$ cat src/rtl/cpu_control_if.sv
// Control/flag bundle between the microcode sequencer (master) and the datapath (slave).
interface cpu_control_if;
    logic [3:0] OPCODE;
    logic       CF;
    logic       ZF;
    logic       HLT;
    logic       MI;
    logic       RI;
    logic       RO;
    logic       II;
    logic       IO;
    logic       AI;
    logic       AO;
    logic       EO;
    logic       SU;
    logic       FIn;
    logic       BI;
    logic       OI;
    logic       CE;
    logic       CO;
    logic       J;
    logic [2:0] STEP;

    modport master (
        input  OPCODE, CF, ZF,
        output HLT, MI, RI, RO, II, IO, AI, AO, EO, SU, FIn, BI, OI, CE, CO, J, STEP
    );

    modport slave (
        output OPCODE, CF, ZF,
        input  HLT, MI, RI, RO, II, IO, AI, AO, EO, SU, FIn, BI, OI, CE, CO, J, STEP
    );
endinterface

$ cat src/rtl/cpu_control.sv
// Microcode sequencer for the 8-bit CPU: T-state counter, opcode decode, bus control lines.
// Optional CTRL_EARLY_END_EN: each instruction ends after its last non-empty step.
module cpu_control #(
    parameter int unsigned NSTEPS = 5
) (
    input  logic         CLK,
    input  logic         RESETn,
    cpu_control_if.master bus
);

    localparam logic [3:0] OpNop = 4'h0;
    localparam logic [3:0] OpLda = 4'h1;
    localparam logic [3:0] OpAdd = 4'h2;
    localparam logic [3:0] OpSub = 4'h3;
    localparam logic [3:0] OpSta = 4'h4;
    localparam logic [3:0] OpLdi = 4'h5;
    localparam logic [3:0] OpJmp = 4'h6;
    localparam logic [3:0] OpJc  = 4'h7;
    localparam logic [3:0] OpJz  = 4'h8;
    localparam logic [3:0] OpOut = 4'hE;
    localparam logic [3:0] OpHlt = 4'hF;

    localparam logic [2:0] LastStep = 3'(NSTEPS - 1);

    logic [2:0] step_q, step_d;
    logic       halted_q, halted_d;
    logic       instr_done;

    // State register
    always_ff @(posedge CLK) begin
        if (!RESETn) begin
            step_q   <= 3'd0;
            halted_q <= 1'b0;
        end else begin
            step_q   <= step_d;
            halted_q <= halted_d;
        end
    end

`ifdef CTRL_EARLY_END_EN
    logic [2:0] op_last;

    // Last non-empty step per opcode; conditional jumps end at T2 whether taken or not
    always_comb begin
        op_last = 3'd1;
        case (bus.OPCODE)
            OpLda, OpSta:                        op_last = 3'd3;
            OpAdd, OpSub:                        op_last = 3'd4;
            OpLdi, OpJmp, OpJc, OpJz, OpOut,
            OpHlt:                               op_last = 3'd2;
            default:                             op_last = 3'd1;
        endcase
    end

    assign instr_done = (step_q == LastStep) || (step_q == op_last);
`else
    assign instr_done = (step_q == LastStep);
`endif

    // Next-state logic
    always_comb begin
        step_d   = step_q;
        halted_d = halted_q;
        if (!halted_q) begin
            // Halting freezes the counter at T2
            if (step_q == 3'd2 && bus.OPCODE == OpHlt) begin
                halted_d = 1'b1;
            end else begin
                step_d = instr_done ? 3'd0 : step_q + 3'd1;
            end
        end
    end

    // Output decode
    always_comb begin
        bus.HLT  = 1'b0;
        bus.MI   = 1'b0;
        bus.RI   = 1'b0;
        bus.RO   = 1'b0;
        bus.II   = 1'b0;
        bus.IO   = 1'b0;
        bus.AI   = 1'b0;
        bus.AO   = 1'b0;
        bus.EO   = 1'b0;
        bus.SU   = 1'b0;
        bus.FIn  = 1'b1;
        bus.BI   = 1'b0;
        bus.OI   = 1'b0;
        bus.CE   = 1'b0;
        bus.CO   = 1'b0;
        bus.J    = 1'b0;
        bus.STEP = RESETn ? step_q : 3'd0;

        if (RESETn) begin
            if (halted_q) begin
                bus.HLT = 1'b1;
            end else begin
                case (step_q)
                    3'd0: begin
                        bus.CO = 1'b1;
                        bus.MI = 1'b1;
                    end
                    3'd1: begin
                        bus.RO = 1'b1;
                        bus.II = 1'b1;
                        bus.CE = 1'b1;
                    end
                    3'd2: begin
                        case (bus.OPCODE)
                            OpLda, OpAdd, OpSub, OpSta: begin
                                bus.IO = 1'b1;
                                bus.MI = 1'b1;
                            end
                            OpLdi: begin
                                bus.IO = 1'b1;
                                bus.AI = 1'b1;
                            end
                            OpJmp: begin
                                bus.IO = 1'b1;
                                bus.J  = 1'b1;
                            end
                            // Flags are sampled live so a T4 flag update is already visible
                            OpJc: begin
                                bus.IO = 1'b1;
                                bus.J  = bus.CF;
                            end
                            OpJz: begin
                                bus.IO = 1'b1;
                                bus.J  = bus.ZF;
                            end
                            OpOut: begin
                                bus.AO = 1'b1;
                                bus.OI = 1'b1;
                            end
                            OpHlt:   bus.HLT = 1'b1;
                            default: ;
                        endcase
                    end
                    3'd3: begin
                        case (bus.OPCODE)
                            OpLda: begin
                                bus.RO = 1'b1;
                                bus.AI = 1'b1;
                            end
                            OpAdd, OpSub: begin
                                bus.RO = 1'b1;
                                bus.BI = 1'b1;
                            end
                            OpSta: begin
                                bus.AO = 1'b1;
                                bus.RI = 1'b1;
                            end
                            default: ;
                        endcase
                    end
                    3'd4: begin
                        if (bus.OPCODE == OpAdd || bus.OPCODE == OpSub) begin
                            bus.EO  = 1'b1;
                            bus.AI  = 1'b1;
                            bus.FIn = 1'b0;
                            bus.SU  = (bus.OPCODE == OpSub);
                        end
                    end
                    default: ;
                endcase
            end
        end
    end

    // Single bus driver per step
    a_one_driver: assert property (@(posedge CLK)
        $onehot0({bus.RO, bus.IO, bus.AO, bus.EO, bus.CO}));

    logic unused_nop;
    assign unused_nop = (OpNop == 4'h0);

endmodule

$ cat src/flat_wrapper.sv
// flat-port wrapper written by rule: the top's interface ports become plain ports
module cpu_control_flat 
#(
    parameter int unsigned NSTEPS = 5
)
  (CLK, RESETn, bus_OPCODE, bus_CF, bus_ZF, bus_HLT, bus_MI, bus_RI, bus_RO, bus_II, bus_IO, bus_AI, bus_AO, bus_EO, bus_SU, bus_FIn, bus_BI, bus_OI, bus_CE, bus_CO, bus_J, bus_STEP);
  cpu_control_if bus_i ();
  input  logic CLK;
  input  logic RESETn;
  input wire logic [$bits(bus_i.OPCODE)-1:0] bus_OPCODE;
  input wire logic [$bits(bus_i.CF)-1:0] bus_CF;
  input wire logic [$bits(bus_i.ZF)-1:0] bus_ZF;
  output wire logic [$bits(bus_i.HLT)-1:0] bus_HLT;
  output wire logic [$bits(bus_i.MI)-1:0] bus_MI;
  output wire logic [$bits(bus_i.RI)-1:0] bus_RI;
  output wire logic [$bits(bus_i.RO)-1:0] bus_RO;
  output wire logic [$bits(bus_i.II)-1:0] bus_II;
  output wire logic [$bits(bus_i.IO)-1:0] bus_IO;
  output wire logic [$bits(bus_i.AI)-1:0] bus_AI;
  output wire logic [$bits(bus_i.AO)-1:0] bus_AO;
  output wire logic [$bits(bus_i.EO)-1:0] bus_EO;
  output wire logic [$bits(bus_i.SU)-1:0] bus_SU;
  output wire logic [$bits(bus_i.FIn)-1:0] bus_FIn;
  output wire logic [$bits(bus_i.BI)-1:0] bus_BI;
  output wire logic [$bits(bus_i.OI)-1:0] bus_OI;
  output wire logic [$bits(bus_i.CE)-1:0] bus_CE;
  output wire logic [$bits(bus_i.CO)-1:0] bus_CO;
  output wire logic [$bits(bus_i.J)-1:0] bus_J;
  output wire logic [$bits(bus_i.STEP)-1:0] bus_STEP;
  assign bus_i.OPCODE = bus_OPCODE;
  assign bus_i.CF = bus_CF;
  assign bus_i.ZF = bus_ZF;
  assign bus_HLT = bus_i.HLT;
  assign bus_MI = bus_i.MI;
  assign bus_RI = bus_i.RI;
  assign bus_RO = bus_i.RO;
  assign bus_II = bus_i.II;
  assign bus_IO = bus_i.IO;
  assign bus_AI = bus_i.AI;
  assign bus_AO = bus_i.AO;
  assign bus_EO = bus_i.EO;
  assign bus_SU = bus_i.SU;
  assign bus_FIn = bus_i.FIn;
  assign bus_BI = bus_i.BI;
  assign bus_OI = bus_i.OI;
  assign bus_CE = bus_i.CE;
  assign bus_CO = bus_i.CO;
  assign bus_J = bus_i.J;
  assign bus_STEP = bus_i.STEP;
  cpu_control #(.NSTEPS(NSTEPS)) u_core (.CLK(CLK), .RESETn(RESETn), .bus(bus_i));
endmodule
$ cat config.mk
export PLATFORM = asap7
export DESIGN_NAME = cpu_control_flat
export DESIGN_NICKNAME = d
export VERILOG_FILES = /design/src/rtl/cpu_control_if.sv /design/src/rtl/cpu_control.sv /design/src/flat_wrapper.sv
export SDC_FILE = /design/constraint.sdc
export NUM_CORES = 1
export LEC_CHECK = 0
export BUFFER_PORTS_ARGS = -buffer_cell BUFx2_ASAP7_75t_R
export CAP_MARGIN = 15
export CORE_UTILIZATION = 35
export CORNER = BC
export DETAILED_ROUTE_END_ITERATION = 8
export HOLD_SLACK_MARGIN = 15.0
export PLACE_DENSITY_LB_ADDON = 0.1
export SLEW_MARGIN = 30
export SYNTH_ARGS = -nofsm -noshare
export SYNTH_HDL_FRONTEND = slang
export SYNTH_SLANG_ARGS = --single-unit
$ cat constraint.sdc
# times in ps, capacitances in fF
create_clock -name CLK -period 200 [get_ports CLK]
set_input_delay 40 -clock CLK [delete_from_list [all_inputs] [get_ports CLK]]
set_output_delay 40 -clock CLK [all_outputs]
set_load 1 [all_outputs]
==> metrics, run 1 <==
Compound-Gate Fraction of Synth Area=21.2%; Layout area overhead=47.1%; critical path endpoint category=output pin; largest family of logic cells by synthesized area=simple AND/OR/NAND/NOR gates; insertion delay to the later sink of the worst-skew pair=~25 ps; Reg-to-Reg End=u_core.step_q[2]$_SDFFE_PN0P_; leading cell types in the layout, fill and taps excluded=BUFx2 (26), BUFx3 (14), AND2x2 (9), INVx1 (8), AND3x1 (7); Hold Path Origin=RESETn; Initial DRC Count=21; Final period util=102%; Power Total=between 100 and 150 uW; crit path kind=reg -> out; clk_skew=0.857 ps; Sw Pwr=44.8 uW; total inserted antenna cells=0; synthesized area=7.96 sq um; layout cell share with drive strength beyond 1=67.3%; Comb pwr share=48.6%; DRC=0; Synth top area share=about 15%; core region area=21.6 sq um; Placed Cells=133; detailed-router iteration count before antenna repair=2; final non-filler cell total=about 140; CTS tree=built; GRT overflow=0; clock slew at reported path FFs=7 ps; die area=between 40 and 50 sq um; min-delay worst type=in -> reg; Syn Area/Cell=0.111 sq um; PortBufs=26; post-synthesis xor/xnor area fraction=about 8%; Hold Path Sink=u_core.halted_q$_SDFF_PN0_; CTS Root Buffer Type=BUFx2; DR WL/cell=1.30 um; status=finished, violations left; hold-critical path depth=3; VDD IR max=2.72 mV; RSZ-0062 raised after global routing=yes; Clock Path Buffers=2; minimum clock period=205 ps; register area share after synthesis=14.7%; main area contributors after synthesis=DFFHQNx1 (15%), AND2x2 (9.9%), XNOR2x2 (8.1%), AND3x1 (7.7%), OA21x2 (7.7%); Leakage Power=between 0.008 and 0.009 uW; sequential share of power=27.9%; vias in the first global route=734; hpwl dp=148 um; H-tree levels=1; CP startpoint kind=register; Clk network pwr share=between 20% and 30%; CP Max Fanout=7; MaxCap Viol Count=0; Routed Wire Length=~180 um; gr usage total=5.12%; fin. max-slew vios=0; pre-CTS setup slack=4.05 ps; Netlist cell types=23; adder-cell area share of the yosys netlist=0%; endpoints failing setup=3; Die Height=~6.8 um; Post-CTS Hold Buffers=0; first-pass GRT wire length=approximately 300 um; TritonCTS buffer count=3; # rows=17; via count=796; R2R setup slack=~62 ps; FF-to-FF Start=u_core.halted_q$_SDFF_PN0_; Post-Syn Instances=72; Int Pwr=92.1 uW; Final ANT Viol Nets=0; Avg Vias per Cell=5.65; most area-hungry cell type in the Yosys netlist=DFFHQNx1; Fillers=144; FF-to-FF path depth=6; GPL Wtd Cong=0.460; crit path DAT=approximately 160 ps; Slew @ Worst Pin=36.9 ps; Sw Share=32.7%; pin count of the biggest net entering global routing=12; most common cell after layout, fill and taps aside=BUFx2; Chip Width=6.77 um; starting density of the core=36.9%; simple-gate share of the synthesized area=42.7%; Ys Warns=1; final worst setup slack=-4.65 ps; pwr dens=11700 mW/mm^2; failing checks=negative setup slack; fin nets=117; number of hold violations in the final report=0; IO Pins=27; max-slew headroom at the worst pin=around nine tenths; Syn Nets=80; Max Clock Freq=just under 5000 MHz; WHS=50.5 ps; #FFs+latches synth=4; Critical Path RT=160 ps; clk sinks=4
critical path, stage by stage, from the launching register on:
cell,delay (ps)
DFFHQNx2,54
INVx4,9
AND5x2,26
AND3x1,18
OA211x2,18
BUFx3,12
flip-flops by register name (all words and copies together), names as in the netlist:
register	cells
u_core.halted_q	1
u_core.step_q	3
power groups by stage:
stage          sequential, uW  clock, uW  combinational, uW
2_1_floorplan            37.6          0               47.0
3_3_place_gp             39.0          0               61.5
3_5_place_dp             38.9          0               61.4
4_1_cts                  38.3       32.3               66.3
5_1_grt                  38.4       34.8               69.4
6_report                 38.2       32.1               66.6
how the worst max path moves through the flow:
| stage | startpoint | end | slack [ps] | cells past startpoint |
|---|---|---|---|---|
| global placement | RESETn | bus_AO | 5 | 6 |
| global route | u_core.step_q[0]$_SDFFE_PN0P_ | bus_AO | -9 | 5 |
| floorplan | u_core.halted_q$_SDFF_PN0_ | bus_AO | 27 | 4 |
| finish | u_core.step_q[0]$_SDFFE_PN0P_ | bus_AO | -5 | 5 |
| CTS | u_core.step_q[0]$_SDFFE_PN0P_ | bus_AO | -5 | 5 |
| detailed placement | RESETn | bus_AO | 4 | 6 |
per-layer routing:
| layer | vias up | wire [um] | GRT usage [%] |
|---|---|---|---|
| M1 | 329 | - | - |
| M2 | 400 | 69 | 11.0 |
| M3 | 50 | 80 | 9.45 |
| M4 | 17 | 20 | 2.21 |
| M5 | 0 | 12 | 2.56 |
| M6 | 0 | 0 | 0 |
| M7 | - | 0 | 0 |
cell type report:
class	instances	area, sq um	area share [%]
flip-flops and latches	4	1.20	10.2
repair buffers	37	2.90	24.8
multi-input cells	53	5.90	50.4
well taps	34	0.991	8.47
inverters	10	0.496	4.23
clock buffers	3	0.219	1.87
metrics by stage:
step / cell area, sq um / util [%] / TNS [ps]
after floorplan: 7.96 / - / 0
after global placement: 10.8 / 50.1 / 0
after detailed placement: 10.8 / 50.1 / 0
after CTS: 11.6 / 53.8 / -11.4
after global routing: 11.7 / 54.3 / -33.5
final: 11.7 / 54.3 / -11.3
synth_stat cells:
library cell / instances
DFFHQNx1: 4
BUFx3: 1
BUFx2: 1
AND2x2: 9
AND2x4: 1
XNOR2x2: 4
BUFx6f: 2
OA21x2: 6
AND4x1: 5
AO21x1: 5
AND3x1: 7
INVx1: 8
OA211x2: 4
INVx2: 1
AND5x1: 4
OR3x1: 1
BUFx4f: 1
INVx4: 1
AND5x2: 1
NAND2x1: 1
AND4x2: 2
AOI211x1: 1
NOR2x1: 2
timing repair:
| item | 4_1_cts | 5_1_grt |
|---|---|---|
| gates resized for setup | 5 | 1 |
| setup endpoints to repair | 7 | 7 |
| setup buffers | 4 | 1 |
| pin swaps | 4 | 3 |
logic make-up after synthesis:
| kind of cell | after synthesis |
|---|---|
| and+or+nand+nor | 33 |
| AOI/OAI and AO/OA | 16 |
| buffers and inverters | 15 |
| xor gates and xnor gates | 4 |
| DFF | 4 |
No activity file was read; power rests on OpenSTA's default activity.
==> inputs of run 2 (changes only) <==
- SETUP_SLACK_MARGIN: unset -> 2.0
==> metrics, run 2 (same netlist as run 1, synthesis figures left out) <==
status=finished, violations left; failing checks=negative setup slack; FF-to-FF Start=u_core.halted_q$_SDFF_PN0_; die area=about 46 sq um; most common cell after layout, fill and taps aside=BUFx2; setup TNS=-11.6 ps; Die Height=6.77 um; CTS tree=built; clock slew at reported path FFs=around 7.4 ps; clk sinks=4; DRC=0; Int Pwr=92.7 uW; FF-to-FF path depth=6; minimum clock period=205 ps; min-delay worst type=in -> reg; Top reg by flops=u_core.step_q; Hold Path Origin=RESETn; Max Clock Freq=between 4000 and 5000 MHz; Fillers=roughly 140; Avg Vias per Cell=5.68; Largest regs=u_core.step_q (3), u_core.halted_q (1); crit path DAT=165 ps; Clk network pwr share=about a quarter; core region area=21.6 sq um; vias in the first global route=749; TritonCTS buffer count=3; MaxCap Viol Count=0; pin count of the biggest net entering global routing=12; Post-CTS Hold Buffers=0; fin util=a little over half; via count=a little over 800; layout cell share with drive strength beyond 1=around two thirds; Sw Share=32.6%; detailed-router iteration count before antenna repair=2; CTS Root Buffer Type=BUFx2; insertion delay to the later sink of the worst-skew pair=around 25 ps; first-pass GRT wire length=a little under 300 um; Leakage Power=0.00858 uW; gr usage total=5.14%; Largest register FFs=3; final worst setup slack=-4.91 ps; Power Total=138 uW; Worst Setup SP=u_core.step_q[0]$_SDFFE_PN0P_; Reg area=1.20 sq um; Final ANT Viol Nets=0; max-slew headroom at the worst pin=88.4%; endpoints failing setup=3; area of the multi-input gates=just under 6 sq um; IO Pins=27; Slew @ Worst Pin=between 30 and 40 ps; crit path kind=reg -> out; Comb pwr share=approximately half; Routed Wire Length=roughly 180 um; leading cell types in the layout, fill and taps excluded=BUFx2 (25), BUFx3 (16), AND2x2 (9), INVx1 (8), AND3x1 (7); Layout area overhead=48.3%; pre-CTS setup slack=4.05 ps; Critical Path RT=160 ps; starting density of the core=36.9%; DR WL/cell=1.30 um; CP Max Fanout=7; GRT overflow=0; hold-critical path depth=3; Sw Pwr=roughly 45 uW; H-tree levels=1; sequential share of power=roughly 28%; Final period util=102%; fin nets=118; # rows=17; Initial DRC Count=15; Chip Width=between 6 and 7 um; clk_skew=0.833 ps; Clock Path Buffers=2; critical path endpoint category=output pin; fin. max-slew vios=0; CP startpoint kind=register; GPL Wtd Cong=0.460; PortBufs=26; hpwl dp=148 um; WHS=49.8 ps; number of hold violations in the final report=0; total inserted antenna cells=0; RSZ-0062 raised after global routing=yes; VDD IR max=2.71 mV; pwr dens=11600 mW/mm^2
run 2: final timing paths:
check                                        to  slack (ps)
setup / recovery                         bus_AO          -5
hold / removal       u_core.halted_q$_SDFF_PN0_          50
setup reg to reg  u_core.step_q[2]$_SDFFE_PN0P_          62
hold reg to reg      u_core.halted_q$_SDFF_PN0_          73
run 2: critical path, cell delays in order (launching register included):
cell and delay, ps:
DFFHQNx2 54, INVx4 9, AND5x2 26, AND3x1 19
OA211x2 18, BUFx3 12
run 2: cell type report:
cell class,instances,area share (%)
Tap cell,34,8.40
Clock buffer,3,1.85
Timing Repair Buffer,38,25.4
Inverter,10,4.20
Multi-Input combinational cell,53,50.0
Sequential cell,4,10.1
run 2: per-stage QoR:
stage,cells,instance area [sq um]
floorplan,72,7.96
global placement,133,10.8
detailed placement,133,10.8
CTS,141,11.7
global route,142,11.8
finish,142,11.8
run 2: routing by layer:
| metal | track usage, % | vias to the layer above | wire (um) |
|---|---|---|---|
| M2 | 10.9 | 406 | 71 |
| M5 | 2.46 | 0 | 11 |
| M6 | 0 | 0 | 0 |
| M3 | 9.67 | 52 | 81 |
| M1 | - | 331 | - |
| M4 | 2.21 | 17 | 19 |
| M7 | 0 | - | 0 |
run 2: what timing repair did:
item,4_1_cts,5_1_grt
setup buffers,5,1
resized for setup,6,1
cloned,0,0
setup endpoints to repair,9,8
pin swaps,4,2
run 2: power groups by stage:
stage	sequential, uW	combinational [uW]	clock (uW)
finish	38.2	67.2	32.1
global route	38.4	70.0	34.8
CTS	38.3	67.0	32.3
detailed placement	38.9	61.4	0
global placement	39.0	61.5	0
floorplan	37.6	47.0	0
==> inputs of run 3 (changes only) <==
- MAX_ROUTING_LAYER: unset -> M5
==> metrics, run 3 (same netlist as run 1, synthesis figures left out) <==
status=finished, violations left; failing checks=negative setup slack; MaxCap Viol Count=0; worst-path cell chain=INVx4 -> AND5x2 -> AND3x1 -> OA211x2 -> BUFx3; Power Total=138 uW; hold-critical path depth=3; pre-CTS setup slack=3.88 ps; CP bufs+invs=2; detailed-router iteration count before antenna repair=2; endpoints failing setup=4; layout cell share with drive strength beyond 1=67.6%; Design Area, Final=11.8 sq um; Top reg by flops=u_core.step_q; family with the most delay on the worst path=flip-flops; Critical Path RT=160 ps; setup TNS=-11.3 ps; Final ANT Viol Nets=0; min-delay worst type=in -> reg; Layout area overhead=48.2%; CP max stage delay=54 ps; Routed Wire Length=189 um; DR WL/cell=1.33 um; fin. max-slew vios=0; fin nets=~120; Largest register FFs=3; DP Area=approximately 11 sq um; Avg Vias per Cell=roughly 5.6; Initial DRC Count=34; Final period util=102%; Post-CTS Hold Buffers=0; final worst setup slack=-4.33 ps; GPL Wtd Cong=0.485; gr usage total=approximately 6.8%; leading cell types in the layout, fill and taps excluded=BUFx2 (26), BUFx3 (15), AND2x2 (9), INVx1 (8), AND3x1 (7); CTS tree=built; PortBufs=26; Largest regs=u_core.step_q (3), u_core.halted_q (1); Slew @ Worst Pin=36.8 ps; Max Clock Freq=4890 MHz; Clock Path Buffers=2; clock slew at reported path FFs=7 ps; # rows=17; die area=between 40 and 50 sq um; starting density of the core=36.9%; clk sinks=4; clk_skew=0.959 ps; via count=798; R2R setup slack=63 ps; CP startpoint kind=register; number of hold violations in the final report=0; first-pass GRT wire length=299 um; core region area=21.6 sq um; TritonCTS buffer count=3; most common cell after layout, fill and taps aside=BUFx2; RSZ-0062 raised after global routing=yes; hpwl dp=147 um; vias in the first global route=757; Leakage Power=0.00846 uW; VDD IR max=3.12 mV; FF-to-FF path depth=6; pwr dens=approximately 12000 mW/mm^2; IO Pins=27; crit path kind=reg -> out; max-slew headroom at the worst pin=about nine tenths; total inserted antenna cells=0; CTS Root Buffer Type=BUFx2; critical path endpoint category=output pin; GRT overflow=0; CP Max Fanout=7; Critical-path top delay cell=DFFHQNx2; pin count of the biggest net entering global routing=12; Die Height=6.77 um; Chip Width=around 6.8 um; DRC=0; WP depth=5; crit path DAT=164 ps; H-tree levels=1; insertion delay to the later sink of the worst-skew pair=25 ps; minimum clock period=between 200 and 250 ps
run 3: changes by cell type in the layout (fill, tap and decap cells not counted):
cell,before,now
BUFx2,25,26
BUFx3,16,15
run 3: cell type report:
type / count / area (sq um)
Fill cell: 135 / 9.77
Multi-Input combinational cell: 53 / 5.90
Timing Repair Buffer: 38 / 2.99
Sequential cell: 4 / 1.20
Tap cell: 34 / 0.991
Inverter: 10 / 0.496
Clock buffer: 3 / 0.219
run 3: metal layers:
layer	share of wire [%]	routed length, um	GRT usage [%]
M4	10	19	2.31
M2	38	72	11.6
M7	0	0	-
M3	45	85	9.52
M6	0	0	-
M5	5.8	11	2.07
run 3: final timing paths:
kind,from,endpoint
min,RESETn,u_core.halted_q$_SDFF_PN0_
max reg2reg,u_core.halted_q$_SDFF_PN0_,u_core.step_q[2]$_SDFFE_PN0P_
max,u_core.step_q[0]$_SDFFE_PN0P_,bus_AO
min reg2reg,u_core.step_q[0]$_SDFFE_PN0P_,u_core.halted_q$_SDFF_PN0_
run 3: timing repair:
action | CTS | global route
endpoints found under the setup margin | 9 | 8
cloned | 0 | 0
pin swaps | 4 | 2
setup buffers | 5 | 1
resized for setup | 6 | 0
run 3: where the power goes:
group	internal (uW)	switching (uW)	leakage, uW
sequential	34.4	3.73	0.000729
clock	19.7	12.5	0.000130
combinational	38.5	28.8	0.00760
run 3: through the flow:
stage          hold slack (ps)  instances  utilization (%)
2_1_floorplan             57.6         72                -
3_3_place_gp              72.5        133             50.1
3_5_place_dp              72.4        133             50.1
4_1_cts                   49.6        141             54.3
5_1_grt                   49.8        142             54.7
6_report                  49.5        142             54.7
run 3: worst register-to-register path: stages, from the launching register on:
cell and delay (ps):
DFFHQNx1 40, BUFx3 17, BUFx3 15, INVx1 13, AO21x1 18, AND2x2 14
OA21x2 16
